$ cat src/rtl/fp_pkg.sv
// Shared definitions for the floating-point datapath: internal 33-bit format
// layout, IEEE-754 constants and the sequential operator state encoding.
package fp_pkg;

    localparam int EXP_W     = 8;
    localparam int MANT_W    = 24;
    localparam int BIAS      = 127;
    localparam int WORD_W    = 1 + EXP_W + MANT_W;
    localparam int IEEE_W    = 32;

    // Internal-format field offsets: [32] sign, [31:24] exponent, [23:0] mantissa
    localparam int SIGN_BIT  = WORD_W - 1;
    localparam int EXP_HI    = WORD_W - 2;
    localparam int EXP_LO    = MANT_W;
    localparam int MANT_HI   = MANT_W - 1;
    localparam int MANT_LO   = 0;

    // Gaps of this size or more shift the smaller mantissa out entirely
    localparam int ALIGN_MAX = MANT_W + 1;

    localparam logic [EXP_W-1:0]  EXP_MAX      = '1;
    localparam logic [IEEE_W-1:0] IEEE_POS_INF = 32'h7F80_0000;
    localparam logic [IEEE_W-1:0] IEEE_NEG_INF = 32'hFF80_0000;
    localparam logic [IEEE_W-1:0] IEEE_ZERO    = 32'h0000_0000;

    typedef enum logic [2:0] {
        IDLE,
        ALIGN,
        OP,
        NORM,
        DONE
    } state_t;

endpackage

$ cat src/rtl/fp_pack_ieee.sv
// Combinational repack of the internal format into IEEE-754 single precision.
// A value without its hidden bit is either infinity (max exponent) or zero.
module fp_pack_ieee
    import fp_pkg::*;
(
    input  logic [WORD_W-1:0] val,
    output logic [IEEE_W-1:0] ieee
);

    logic             sgn;
    logic [EXP_W-1:0] ex;
    logic             hid;

    always_comb begin
        sgn = val[SIGN_BIT];
        ex  = val[EXP_HI:EXP_LO];
        hid = val[MANT_HI];
        if (!hid && (ex == EXP_MAX)) begin
            ieee = sgn ? IEEE_NEG_INF : IEEE_POS_INF;
        end else if (!hid) begin
            ieee      = IEEE_ZERO;
            ieee[IEEE_W-1] = sgn;
        end else begin
            ieee = {sgn, ex, val[MANT_HI-1:MANT_LO]};
        end
    end

endmodule

$ cat src/rtl/fp_resta_seq.sv
// Sequential a - b on the internal float format: bit-serial alignment, one
// add/subtract cycle, then bit-serial normalization with truncation.
module fp_resta_seq
    import fp_pkg::*;
(
    input  logic              clk,
    input  logic              rst_n,
    input  logic              start,
    input  logic [WORD_W-1:0] a,
    input  logic [WORD_W-1:0] b,
    output logic              busy,
    output logic              done,
    output logic [WORD_W-1:0] out,
    output logic [IEEE_W-1:0] nums_o,
    output logic              zero,
    output logic              underflow,
    output logic              overflow,
    output state_t            dbg_state
);

    // Handshake: start is taken only when the FSM is IDLE and done is low;
    // a and b are sampled on that edge. busy covers the whole operation
    // including the done cycle; done is a one-cycle pulse and out/flags hold.
    state_t state_q, state_d;

    logic               accept;
    logic               a_zero, b_zero, a_ge, swap, clamp;
    logic [WORD_W-1:0]  bn, xw, yw;
    logic [EXP_W:0]     diff;

    logic               rs, eff_sub;
    logic [EXP_W-1:0]   xe, e;
    logic [MANT_W-1:0]  xm, ym;
    logic [4:0]         dcnt;
    logic [MANT_W:0]    r;
    logic [WORD_W-1:0]  res;
    logic               res_z, res_u, res_o;
    logic               norm_end;

    assign accept    = (state_q == IDLE) && start && !done;
    assign busy      = (state_q != IDLE) || done;
    assign dbg_state = state_q;

    // Operand ordering: X has the larger magnitude, a zero operand is always Y
    always_comb begin
        bn           = b;
        bn[SIGN_BIT] = ~b[SIGN_BIT];
        a_zero       = (a[MANT_HI:MANT_LO] == '0);
        b_zero       = (b[MANT_HI:MANT_LO] == '0);
        a_ge         = (a[EXP_HI:MANT_LO] >= b[EXP_HI:MANT_LO]);
        swap         = b_zero ? 1'b0 : (a_zero ? 1'b1 : !a_ge);
        xw           = swap ? bn : a;
        yw           = swap ? a : bn;
        diff         = {1'b0, xw[EXP_HI:EXP_LO]} - {1'b0, yw[EXP_HI:EXP_LO]};
        clamp        = diff[EXP_W] || (diff >= (EXP_W+1)'(ALIGN_MAX));
    end

    always_comb begin
        if (r == '0) begin
            norm_end = 1'b1;
        end else if (r[MANT_W]) begin
            norm_end = (e == EXP_MAX);
        end else if (!r[MANT_W-1]) begin
            norm_end = (e == 8'd1);
        end else begin
            norm_end = 1'b1;
        end
    end

    always_ff @(posedge clk or negedge rst_n) begin
        if (!rst_n) begin
            state_q <= IDLE;
        end else begin
            state_q <= state_d;
        end
    end

    always_comb begin
        state_d = state_q;
        case (state_q)
            IDLE:    if (accept) state_d = ALIGN;
            ALIGN:   if (dcnt == '0) state_d = OP;
            OP:      state_d = NORM;
            NORM:    if (norm_end) state_d = DONE;
            DONE:    state_d = IDLE;
            default: state_d = IDLE;
        endcase
    end

    always_ff @(posedge clk or negedge rst_n) begin
        if (!rst_n) begin
            rs        <= 1'b0;
            eff_sub   <= 1'b0;
            xe        <= '0;
            xm        <= '0;
            ym        <= '0;
            dcnt      <= '0;
            r         <= '0;
            e         <= '0;
            res       <= '0;
            res_z     <= 1'b0;
            res_u     <= 1'b0;
            res_o     <= 1'b0;
            out       <= '0;
            zero      <= 1'b0;
            underflow <= 1'b0;
            overflow  <= 1'b0;
            done      <= 1'b0;
        end else begin
            done <= 1'b0;
            case (state_q)
                IDLE: begin
                    if (accept) begin
                        rs      <= xw[SIGN_BIT];
                        eff_sub <= xw[SIGN_BIT] ^ yw[SIGN_BIT];
                        xe      <= xw[EXP_HI:EXP_LO];
                        xm      <= xw[MANT_HI:MANT_LO];
                        ym      <= clamp ? '0 : yw[MANT_HI:MANT_LO];
                        dcnt    <= clamp ? '0 : diff[4:0];
                    end
                end
                ALIGN: begin
                    if (dcnt != '0) begin
                        ym   <= ym >> 1;
                        dcnt <= dcnt - 5'd1;
                    end
                end
                OP: begin
                    r <= eff_sub ? ({1'b0, xm} - {1'b0, ym}) : ({1'b0, xm} + {1'b0, ym});
                    e <= xe;
                end
                NORM: begin
                    if (r == '0) begin
                        res   <= '0;
                        res_z <= 1'b1;
                        res_u <= 1'b0;
                        res_o <= 1'b0;
                    end else if (r[MANT_W]) begin
                        if (e == EXP_MAX) begin
                            res   <= {rs, EXP_MAX, {MANT_W{1'b0}}};
                            res_z <= 1'b0;
                            res_u <= 1'b0;
                            res_o <= 1'b1;
                        end else begin
                            r <= r >> 1;
                            e <= e + 8'd1;
                        end
                    end else if (!r[MANT_W-1]) begin
                        if (e == 8'd1) begin
                            res   <= '0;
                            res_z <= 1'b1;
                            res_u <= 1'b1;
                            res_o <= 1'b0;
                        end else begin
                            r <= r << 1;
                            e <= e - 8'd1;
                        end
                    end else begin
                        res   <= {rs, e, r[MANT_HI:MANT_LO]};
                        res_z <= 1'b0;
                        res_u <= 1'b0;
                        res_o <= 1'b0;
                    end
                end
                DONE: begin
                    out       <= res;
                    zero      <= res_z;
                    underflow <= res_u;
                    overflow  <= res_o;
                    done      <= 1'b1;
                end
                default: ;
            endcase
        end
    end

    fp_pack_ieee u_pack (
        .val  (out),
        .ieee (nums_o)
    );

endmodule

$ cat config.mk
export PLATFORM = asap7
export DESIGN_NAME = fp_resta_seq
export DESIGN_NICKNAME = d
export VERILOG_FILES = /design/src/rtl/fp_pkg.sv /design/src/rtl/fp_pack_ieee.sv /design/src/rtl/fp_resta_seq.sv
export SDC_FILE = /design/constraint.sdc
export NUM_CORES = 1
export LEC_CHECK = 0
export BUFFER_PORTS_ARGS = -buffer_cell BUFx4_ASAP7_75t_R
export CAP_MARGIN = 5
export CORE_ASPECT_RATIO = 1.1
export CORE_MARGIN = 2
export CORE_UTILIZATION = 40
export CORNER = TC
export CTS_CLUSTER_DIAMETER = 15
export DETAILED_ROUTE_END_ITERATION = 8
export GPL_TIMING_DRIVEN = 0
export PLACE_DENSITY = 0.66
export SYNTH_ARGS = -nofsm -noshare
export SYNTH_HDL_FRONTEND = slang
export SYNTH_SLANG_ARGS = --single-unit
$ cat constraint.sdc
# times in ps, capacitances in fF
create_clock -name clk -period 1772 [get_ports clk]
set_input_delay 265.8 -clock clk [delete_from_list [all_inputs] [get_ports clk]]
set_output_delay 265.8 -clock clk [all_outputs]
set_load 3 [all_outputs]
==> results.yml, run 1 <==
status:
  outcome: "completed"
grt:
  grt_pass1_wl_um: 6850
  grt_usage_pct: 7.73
  grt_pass1_vias: 12969
  overflow: 0
  busiest_layer: "M2"
  grtUsagem2_pct: 17.5
  use_m4_pct: 2.00
  grt_max_degree: 69
  m3_usage_pct: 16.4
run:
  cap_violations: 0
route:
  dr.pass1.iters: 6
  drt_iter0_drc: 315
  wl_um: 4390
  drtAntennaViolNets: 0
  detail_route.wl_per_cell_um: 2.25
  via_per_inst: 7.33
  vias: 14287
  route.detailed.drc: 0
critical_path:
  crit_family: "simple AND/OR/NAND/NOR gates"
  startpoint_type: "input pin"
  critical_path_class: "input pin to flip-flop"
  cp_data_arrival_time_ps: 792
  cp_slowest_stage_delay_ps: 49
  worst-path-buf-inv: 4
  slowest_stage: "OR4x1"
  required_ps: 1823
  cp_cell_sequence: "BUFx4 > OR4x1 > OR5x1 > OR3x1 > OR4x1 > OA31x2 > BUFx3 > OR3x2 > AO31x2 > AO21x1 > AND5x1 > OR4x1 > BUFx6f > BUFx6f > OR3x1 > AOI22x1"
  crit_fanout: 10
  critPathMostFrequentCell: "OR4x1"
  endpoint_kind: "flip-flop"
die:
  die_h_um: 27.1
  ios: 142
  dieArea_um2: 680
  rows: 85
  initial_utilization_pct: 40.5
  die_x_um: 25.0
  core_area_um2: 481
final_layout:
  fill_cells: 2502
  design_area_um2: 229
  antenna_cells: 0
  layout_common_cells: "DFFASRHQNx1, TIEHIx1, BUFx4, INVx1, NAND2x1"
  nets: 1838
  utilization_pct: 47.7
  drive_gt1_share_pct: 38.5
  area_delta_synth_final_pct: 17.7
clock_tree:
  cts_tree: "built"
  cts-buffers-inserted: 17
  cts_buffer_depth: 2
  clock-sinks: 172
  cts_setup_buffers: 0
  clk_latency_ps: 81
  holdBufCountCts: 0
  cts_root_buffer: "BUFx8"
  h-tree-depth: 4
  cts.clk_slew.worst_paths_ps: 14
  cts_resized: 0
logic_synthesis:
  synth-async-reset-ratio_pct: 100
  avgSynthCellArea_um2: 0.135
  postSynthCellCount: 1438
  synth_warnings: 1
  ys_ff_latch: 172
  syn_area_um2: 195
  ys_seq_area_share_pct: 33.5
  synth_cell_types: 47
  synth_flop_cell: "DFFASRHQNx1"
power:
  ir_drop_v: 0.00165
  finalPower_mw: 1.10
  powerDensity_nw_per_um2: 4810
  power_leakage_nw: 167
placement:
  gp_congestion: 0.574
  placed_cell_area_um2: 222
  io_buffer_count: 137
  place_hpwl_um: 3650
timing:
  maxSlewHeadroom_pct: 55.0
  min_period_ps: 741
  fin_hold_ws_ps: 58.4
  fmax_mhz: 1350
  skew_ps: 7.36
  tightest_slew_ps: 144
  final_hold_viol_count: 0
  drv_slew: 0
  setup_viol: 0
  rsz0062_at_grt: "no"
  finalCritPeriodShare_pct: 41.8
  finalSetupTns_ps: 0
worst_hold_path:
  hp-class: "flip-flop to flip-flop"
[stage by stage]
stage / cells / setup slack [ps]
finish: 1949 / 1031
global route: 1949 / 1021
CTS: 1949 / 1032
detailed placement: 1918 / 952
global placement: 1916 / 951
floorplan: 1609 / 1006
[worst paths after layout]
kind                            slack (ps)                 to                 from  depth (start not counted)
worst max-delay path                  1031  ym[0]$_DFFE_PN0P_                a[19]                         16
worst min-delay path                    58  xe[5]$_DFFE_PN0P_    xe[5]$_DFFE_PN0P_                          1
worst max register to register        1109  r[22]$_DFFE_PN0P_  eff_sub$_DFFE_PN0P_                         18
worst min register to register          58  xe[5]$_DFFE_PN0P_    xe[5]$_DFFE_PN0P_                          1
max in group asynchronous             1443  res_o$_DFFE_PN0P_                rst_n                          2
min in group asynchronous              191  xm[1]$_DFFE_PN0P_                rst_n                          1
[cell type report]
| class | instances | area (um2) | share of cell area [%] |
|---|---|---|---|
| multi-input combinational | 1022 | 115 | 50.2 |
| tap | 170 | 4.96 | 2.16 |
| clock buffer | 18 | 5.38 | 2.35 |
| buffer | 109 | 8.63 | 3.77 |
| tie | 172 | 7.52 | 3.28 |
| timing repair buffer | 139 | 14.9 | 6.49 |
| sequential | 172 | 65.2 | 28.5 |
| inverter | 134 | 5.86 | 2.56 |
| clock inverter | 13 | 1.72 | 0.751 |
[power breakdown]
part / switching (mW) / internal, mW
Sequential: 0.0606 / 0.198
Clock: 0.0534 / 0.0687
Combinational: 0.349 / 0.373
[per-layer routing]
| layer | wire (um) | vias up |
|---|---|---|
| M2 | 1710 | 8060 |
| M6 | 0 | 0 |
| M1 | - | 5540 |
| M3 | 2250 | 616 |
| M7 | 0 | - |
| M4 | 357 | 71 |
| M5 | 78 | 0 |
[registers in the layout (all words and copies together), names as in the netlist]
register   flops
xm            24
eff_sub        1
res_z          1
xe             8
rs             1
dbg_state      3
r             25
dcnt           5
zero           1
done           1
e              8
res_u          1
out           33
res_o          1
res           33
ym            24
underflow      1
overflow       1
[worst reg2reg max path, stage delays in order (launching register included)]
cell,delay (ps)
DFFASRHQNx1,77
INVx1,37
BUFx2,43
BUFx2,48
OAI21x1,23
AND2x2,28
FAx1,30
INVx1,23
AO21x1,28
AO222x2,41
OA211x2,40
OAI21x1,22
AOI21x1,23
OAI21x1,27
AOI21x1,23
OA211x2,41
OR4x1,39
XNOR2x2,30
AO21x1,18
[Yosys cell counts (all sizes together) (22+ instances only)]
cell type	instances	share of area (%)
NAND2	132	5.9
XNOR2	63	5.2
OAI21	37	2.2
MAJ	22	1.5
AOI22	30	2.2
OA21	118	6.2
OR3	65	2.9
INV	134	3.0
OAI22	34	2.5
NOR2	44	2.0
AOI21	67	4.0
BUF	109	4.4
OA211	70	4.2
AND2	51	2.3
AO21	73	3.3
AND3	33	1.5
DFFASRHQN	172	33
OR2	25	1.1
[logic make-up (layout without fill, tap and decap cells)]
| logic type | Yosys count | in the layout | share of synthesized area (%) |
|---|---|---|---|
| adder cells (fa/ha/maj) | 24 | 24 | 1.69 |
| other | 1 | 172 | 0.0225 |
| buffers and inverters | 243 | 413 | 7.44 |
| AO/OA/AOI/OAI | 503 | 503 | 31.1 |
| flip-flops | 172 | 172 | 33.5 |
| XOR/XNOR | 82 | 82 | 6.78 |
| AND/OR/NAND/NOR | 413 | 413 | 19.5 |
(Power assumes the default switching activity.)
==> run 2, diff against run 1 <==
--- a/config.mk
+++ b/config.mk
@@ -5,6 +5,7 @@
 export SDC_FILE = /design/constraint.sdc
 export NUM_CORES = 1
 export LEC_CHECK = 0
+export ABC_AREA = 1
 export BUFFER_PORTS_ARGS = -buffer_cell BUFx4_ASAP7_75t_R
 export CAP_MARGIN = 5
 export CORE_ASPECT_RATIO = 1.1
@@ -14,7 +15,7 @@
 export CTS_CLUSTER_DIAMETER = 15
 export DETAILED_ROUTE_END_ITERATION = 8
 export GPL_TIMING_DRIVEN = 0
-export PLACE_DENSITY = 0.66
+export PLACE_DENSITY = 0.68
 export SYNTH_ARGS = -nofsm -noshare
 export SYNTH_HDL_FRONTEND = slang
 export SYNTH_SLANG_ARGS = --single-unit
==> constraint.sdc (replaced) <==
# times in ps, capacitances in fF
create_clock -name clk -period 595 [get_ports clk]
set_input_delay 89.25 -clock clk [delete_from_list [all_inputs] [get_ports clk]]
set_output_delay 89.25 -clock clk [all_outputs]
set_load 3 [all_outputs]
==> run 2 against run 1 <==
  * Via count is 7.8% higher
  * Clock skew is 1.2 ps higher
  * Routed wire length is 5.0% higher
  * Non-clock buffer count is 7 higher
  * Clock power grew to 3.1 times the previous value
  * Core utilization is 0.63 points higher
  * Area after synthesis is 5.3% higher
  * Sequential cell count stayed put
  * Die area is 4.4% higher
  * Sequential share of layout area is 1.7 points lower
  * Total power grew to 2.9 times the previous value
==> results.yml, run 2 <==
status:
  outcome: "completed"
grt:
  grt_usage_pct: 7.85
  grt_pass1_wl_um: 7310
  grt_pass1_vias: 14167
  overflow: 0
  grt_max_degree: 71
final_layout:
  top_regs: "out x33, res x33, r x25"
  area_delta_synth_final_pct: 18.9
  drive_gt1_share_pct: 26.3
  antenna_cells: 0
  utilization_pct: 48.3
  final_common_cell: "INVx1"
  nets: 2115
  layout_common_cells: "INVx1, NOR2x1, NAND2x1, DFFASRHQNx1, TIEHIx1"
  design_area_um2: 244
power:
  pwr-share-comb_pct: 66.2
  p_int_mw: 1.72
  powerDensity_nw_per_um2: 13200
  power.switching_mw: 1.50
  power_frac_seq_pct: 22.0
  ir_drop_v: 0.00493
  power_leakage_nw: 175
  clock_power_share_pct: 11.8
  swShare_pct: 46.5
clock_tree:
  cts_root_buffer: "BUFx8"
  clk_latency_ps: 82
  h-tree-depth: 4
  cts_buffer_depth: 2
  cts_tree: "built"
  clock-sinks: 172
  holdBufCountCts: 0
  cts-buffers-inserted: 17
  cts.clk_slew.worst_paths_ps: 15
die:
  initial_utilization_pct: 40.6
  ios: 142
  die_h_um: 27.7
  rows: 87
  core_area_um2: 505
  die_x_um: 25.6
  dieArea_um2: 710
critical_path:
  required_ps: 655
  critical_path_class: "flip-flop to flip-flop"
  endpoint_kind: "flip-flop"
  cp_data_arrival_time_ps: 635
  crit_fanout: 4
  startpoint_type: "flip-flop"
route:
  detail_route.wl_per_cell_um: 2.07
  drt_iter0_drc: 389
  via_per_inst: 6.90
  route.detailed.drc: 0
  dr.pass1.iters: 4
  wl_um: 4610
  drtAntennaViolNets: 0
  vias: 15397
logic_synthesis:
  synth_flop_cell: "DFFASRHQNx1"
  synth_top_area_share_pct: 31.8
  ys_ff_latch: 172
  synth_top_area_cell: "DFFASRHQNx1"
  syn_area_um2: 205
  avgSynthCellArea_um2: 0.121
  synth-async-reset-ratio_pct: 100
  postSynthCellCount: 1688
  synth_cell_types: 39
  ys_seq_area_share_pct: 31.8
  synth.area.top_cells: "DFFASRHQNx1, NOR2x1, NAND2x1, AOI21x1, AO21x1"
  synth_warnings: 1
  synth_commonest_cells: "INVx1, NOR2x1, NAND2x1"
  yosysMostFrequentCell: "INVx1"
timing:
  tightest_slew_ps: 109
  min_period_ps: 575
  final_hold_viol_count: 0
  drv_slew: 0
  setup_viol: 0
  finalCritPeriodShare_pct: 96.6
  fmax_mhz: 1740
  maxSlewHeadroom_pct: 66.0
  finalSetupTns_ps: 0
  skew_ps: 8.61
placement:
  place_hpwl_um: 3910
  io_buffer_count: 136
  placed_cell_area_um2: 232
  gp_congestion: 0.580
run:
  cap_violations: 0
worst_hold_path:
  hp-class: "input pin to async pin"
-- run 2: cell count changes in the layout (fill, tap and decap cells not counted), sizes merged, moves of 24 or more --
| cell | change |
|---|---|
| OAI22 | -24 |
| AOI21 | +60 |
| XNOR2 | -38 |
| NAND2 | +58 |
| AO21 | +65 |
| INV | +124 |
| OR3 | -56 |
| NOR2 | +153 |
| OAI21 | +55 |
| OA211 | -59 |
| AO32 | +37 |
-- run 2: timing repair --
| item | 4_1_cts | 5_1_grt |
|---|---|---|
| resized for setup | 9 | 4 |
| setup buffers | 8 | 20 |
| endpoints found under the hold margin | 0 | 0 |
| setup endpoints to repair | 2 | 2 |
| pin swaps | 8 | 19 |
-- run 2: worst paths after layout --
path	from	to	slack, ps	depth (start not counted)
min	rst_n	ym[9]$_DFFE_PN0P_	14	1
max in group asynchronous	rst_n	overflow$_DFFE_PN0P_	413	3
min in group clk	a[32]	rs$_DFFE_PN0P_	39	3
max reg2reg	ym[1]$_DFFE_PN0P_	r[23]$_DFFE_PN0P_	20	22
min reg2reg	res[32]$_DFFE_PN0P_	res[32]$_DFFE_PN0P_	60	1
max	ym[1]$_DFFE_PN0P_	r[23]$_DFFE_PN0P_	20	22
-- run 2: cell families (layout without fill, tap and decap cells) --
group	Yosys count	in the layout	share of synthesized area (%)
simple gates	529	529	23.5
xor+xnor	66	66	5.17
compound gates	566	566	30.3
other cells	1	172	0.0213
buf+inv	350	547	8.88
flops	172	172	31.8
fa+ha+maj	4	4	0.327
-- run 2: worst max-delay path, cell delays in order (launching register included) --
cell	delay [ps]
DFFASRHQNx1	65
NAND2x1	29
NOR2x2	18
AND2x4	26
NAND3x2	24
NOR2x2	22
NAND2x2	23
OAI21x1	25
NAND2x1	30
NAND3x1	15
NAND2x1	24
NOR2x1	21
NAND2x1	20
INVx1	15
OAI21x1	11
AOI21x1	14
OAI21x1	20
AOI21x1	12
AO22x2	29
FAx1	48
INVx1	16
AO22x1	25
AO21x1	19
-- run 2: area by class of cell --
type	count	area, um2
Clock inverter	14	2.96
Buffer	89	6.72
Fill cell	2620	261
Tap cell	174	5.07
Timing Repair Buffer	166	17.2
Clock buffer	17	5.31
Tie cell	172	7.52
Multi-Input combinational cell	1165	122
Sequential cell	172	65.2
Inverter	261	11.5
-- run 2: power by group through the flow --
stage	registers (mW)	logic, mW	clock network (mW)
3_5_place_dp	0.724	2.06	0
3_3_place_gp	0.721	2.04	0
4_1_cts	0.714	2.09	0.383
2_1_floorplan	0.696	1.77	0
6_report	0.710	2.13	0.380
5_1_grt	0.722	2.24	0.396
-- run 2: through the flow --
| step | worst slack (ps) | power, mW | hold slack, ps | std cells |
|---|---|---|---|---|
| final | 20.2 | 3.22 | 13.9 | 2230 |
| after global routing | -1.84 | 3.36 | 14.4 | 2230 |
| after CTS | 0.182 | 3.19 | 13.6 | 2210 |
| after detailed placement | -53.1 | 2.79 | 60.3 | 2171 |
| after global placement | -43.8 | 2.76 | 59.6 | 2169 |
| after floorplan | 3.93 | 2.47 | 54.0 | 1859 |
-- run 2: routing by layer --
metal  wire length [um]  GRT usage (%)  up-vias
M7                    0              0        -
M6                    0              0        0
M5                   94           1.56        0
M4                  405           1.96       65
M3                 2360           16.7      740
M2                 1750           17.8     8477
M1                    -              -     6115
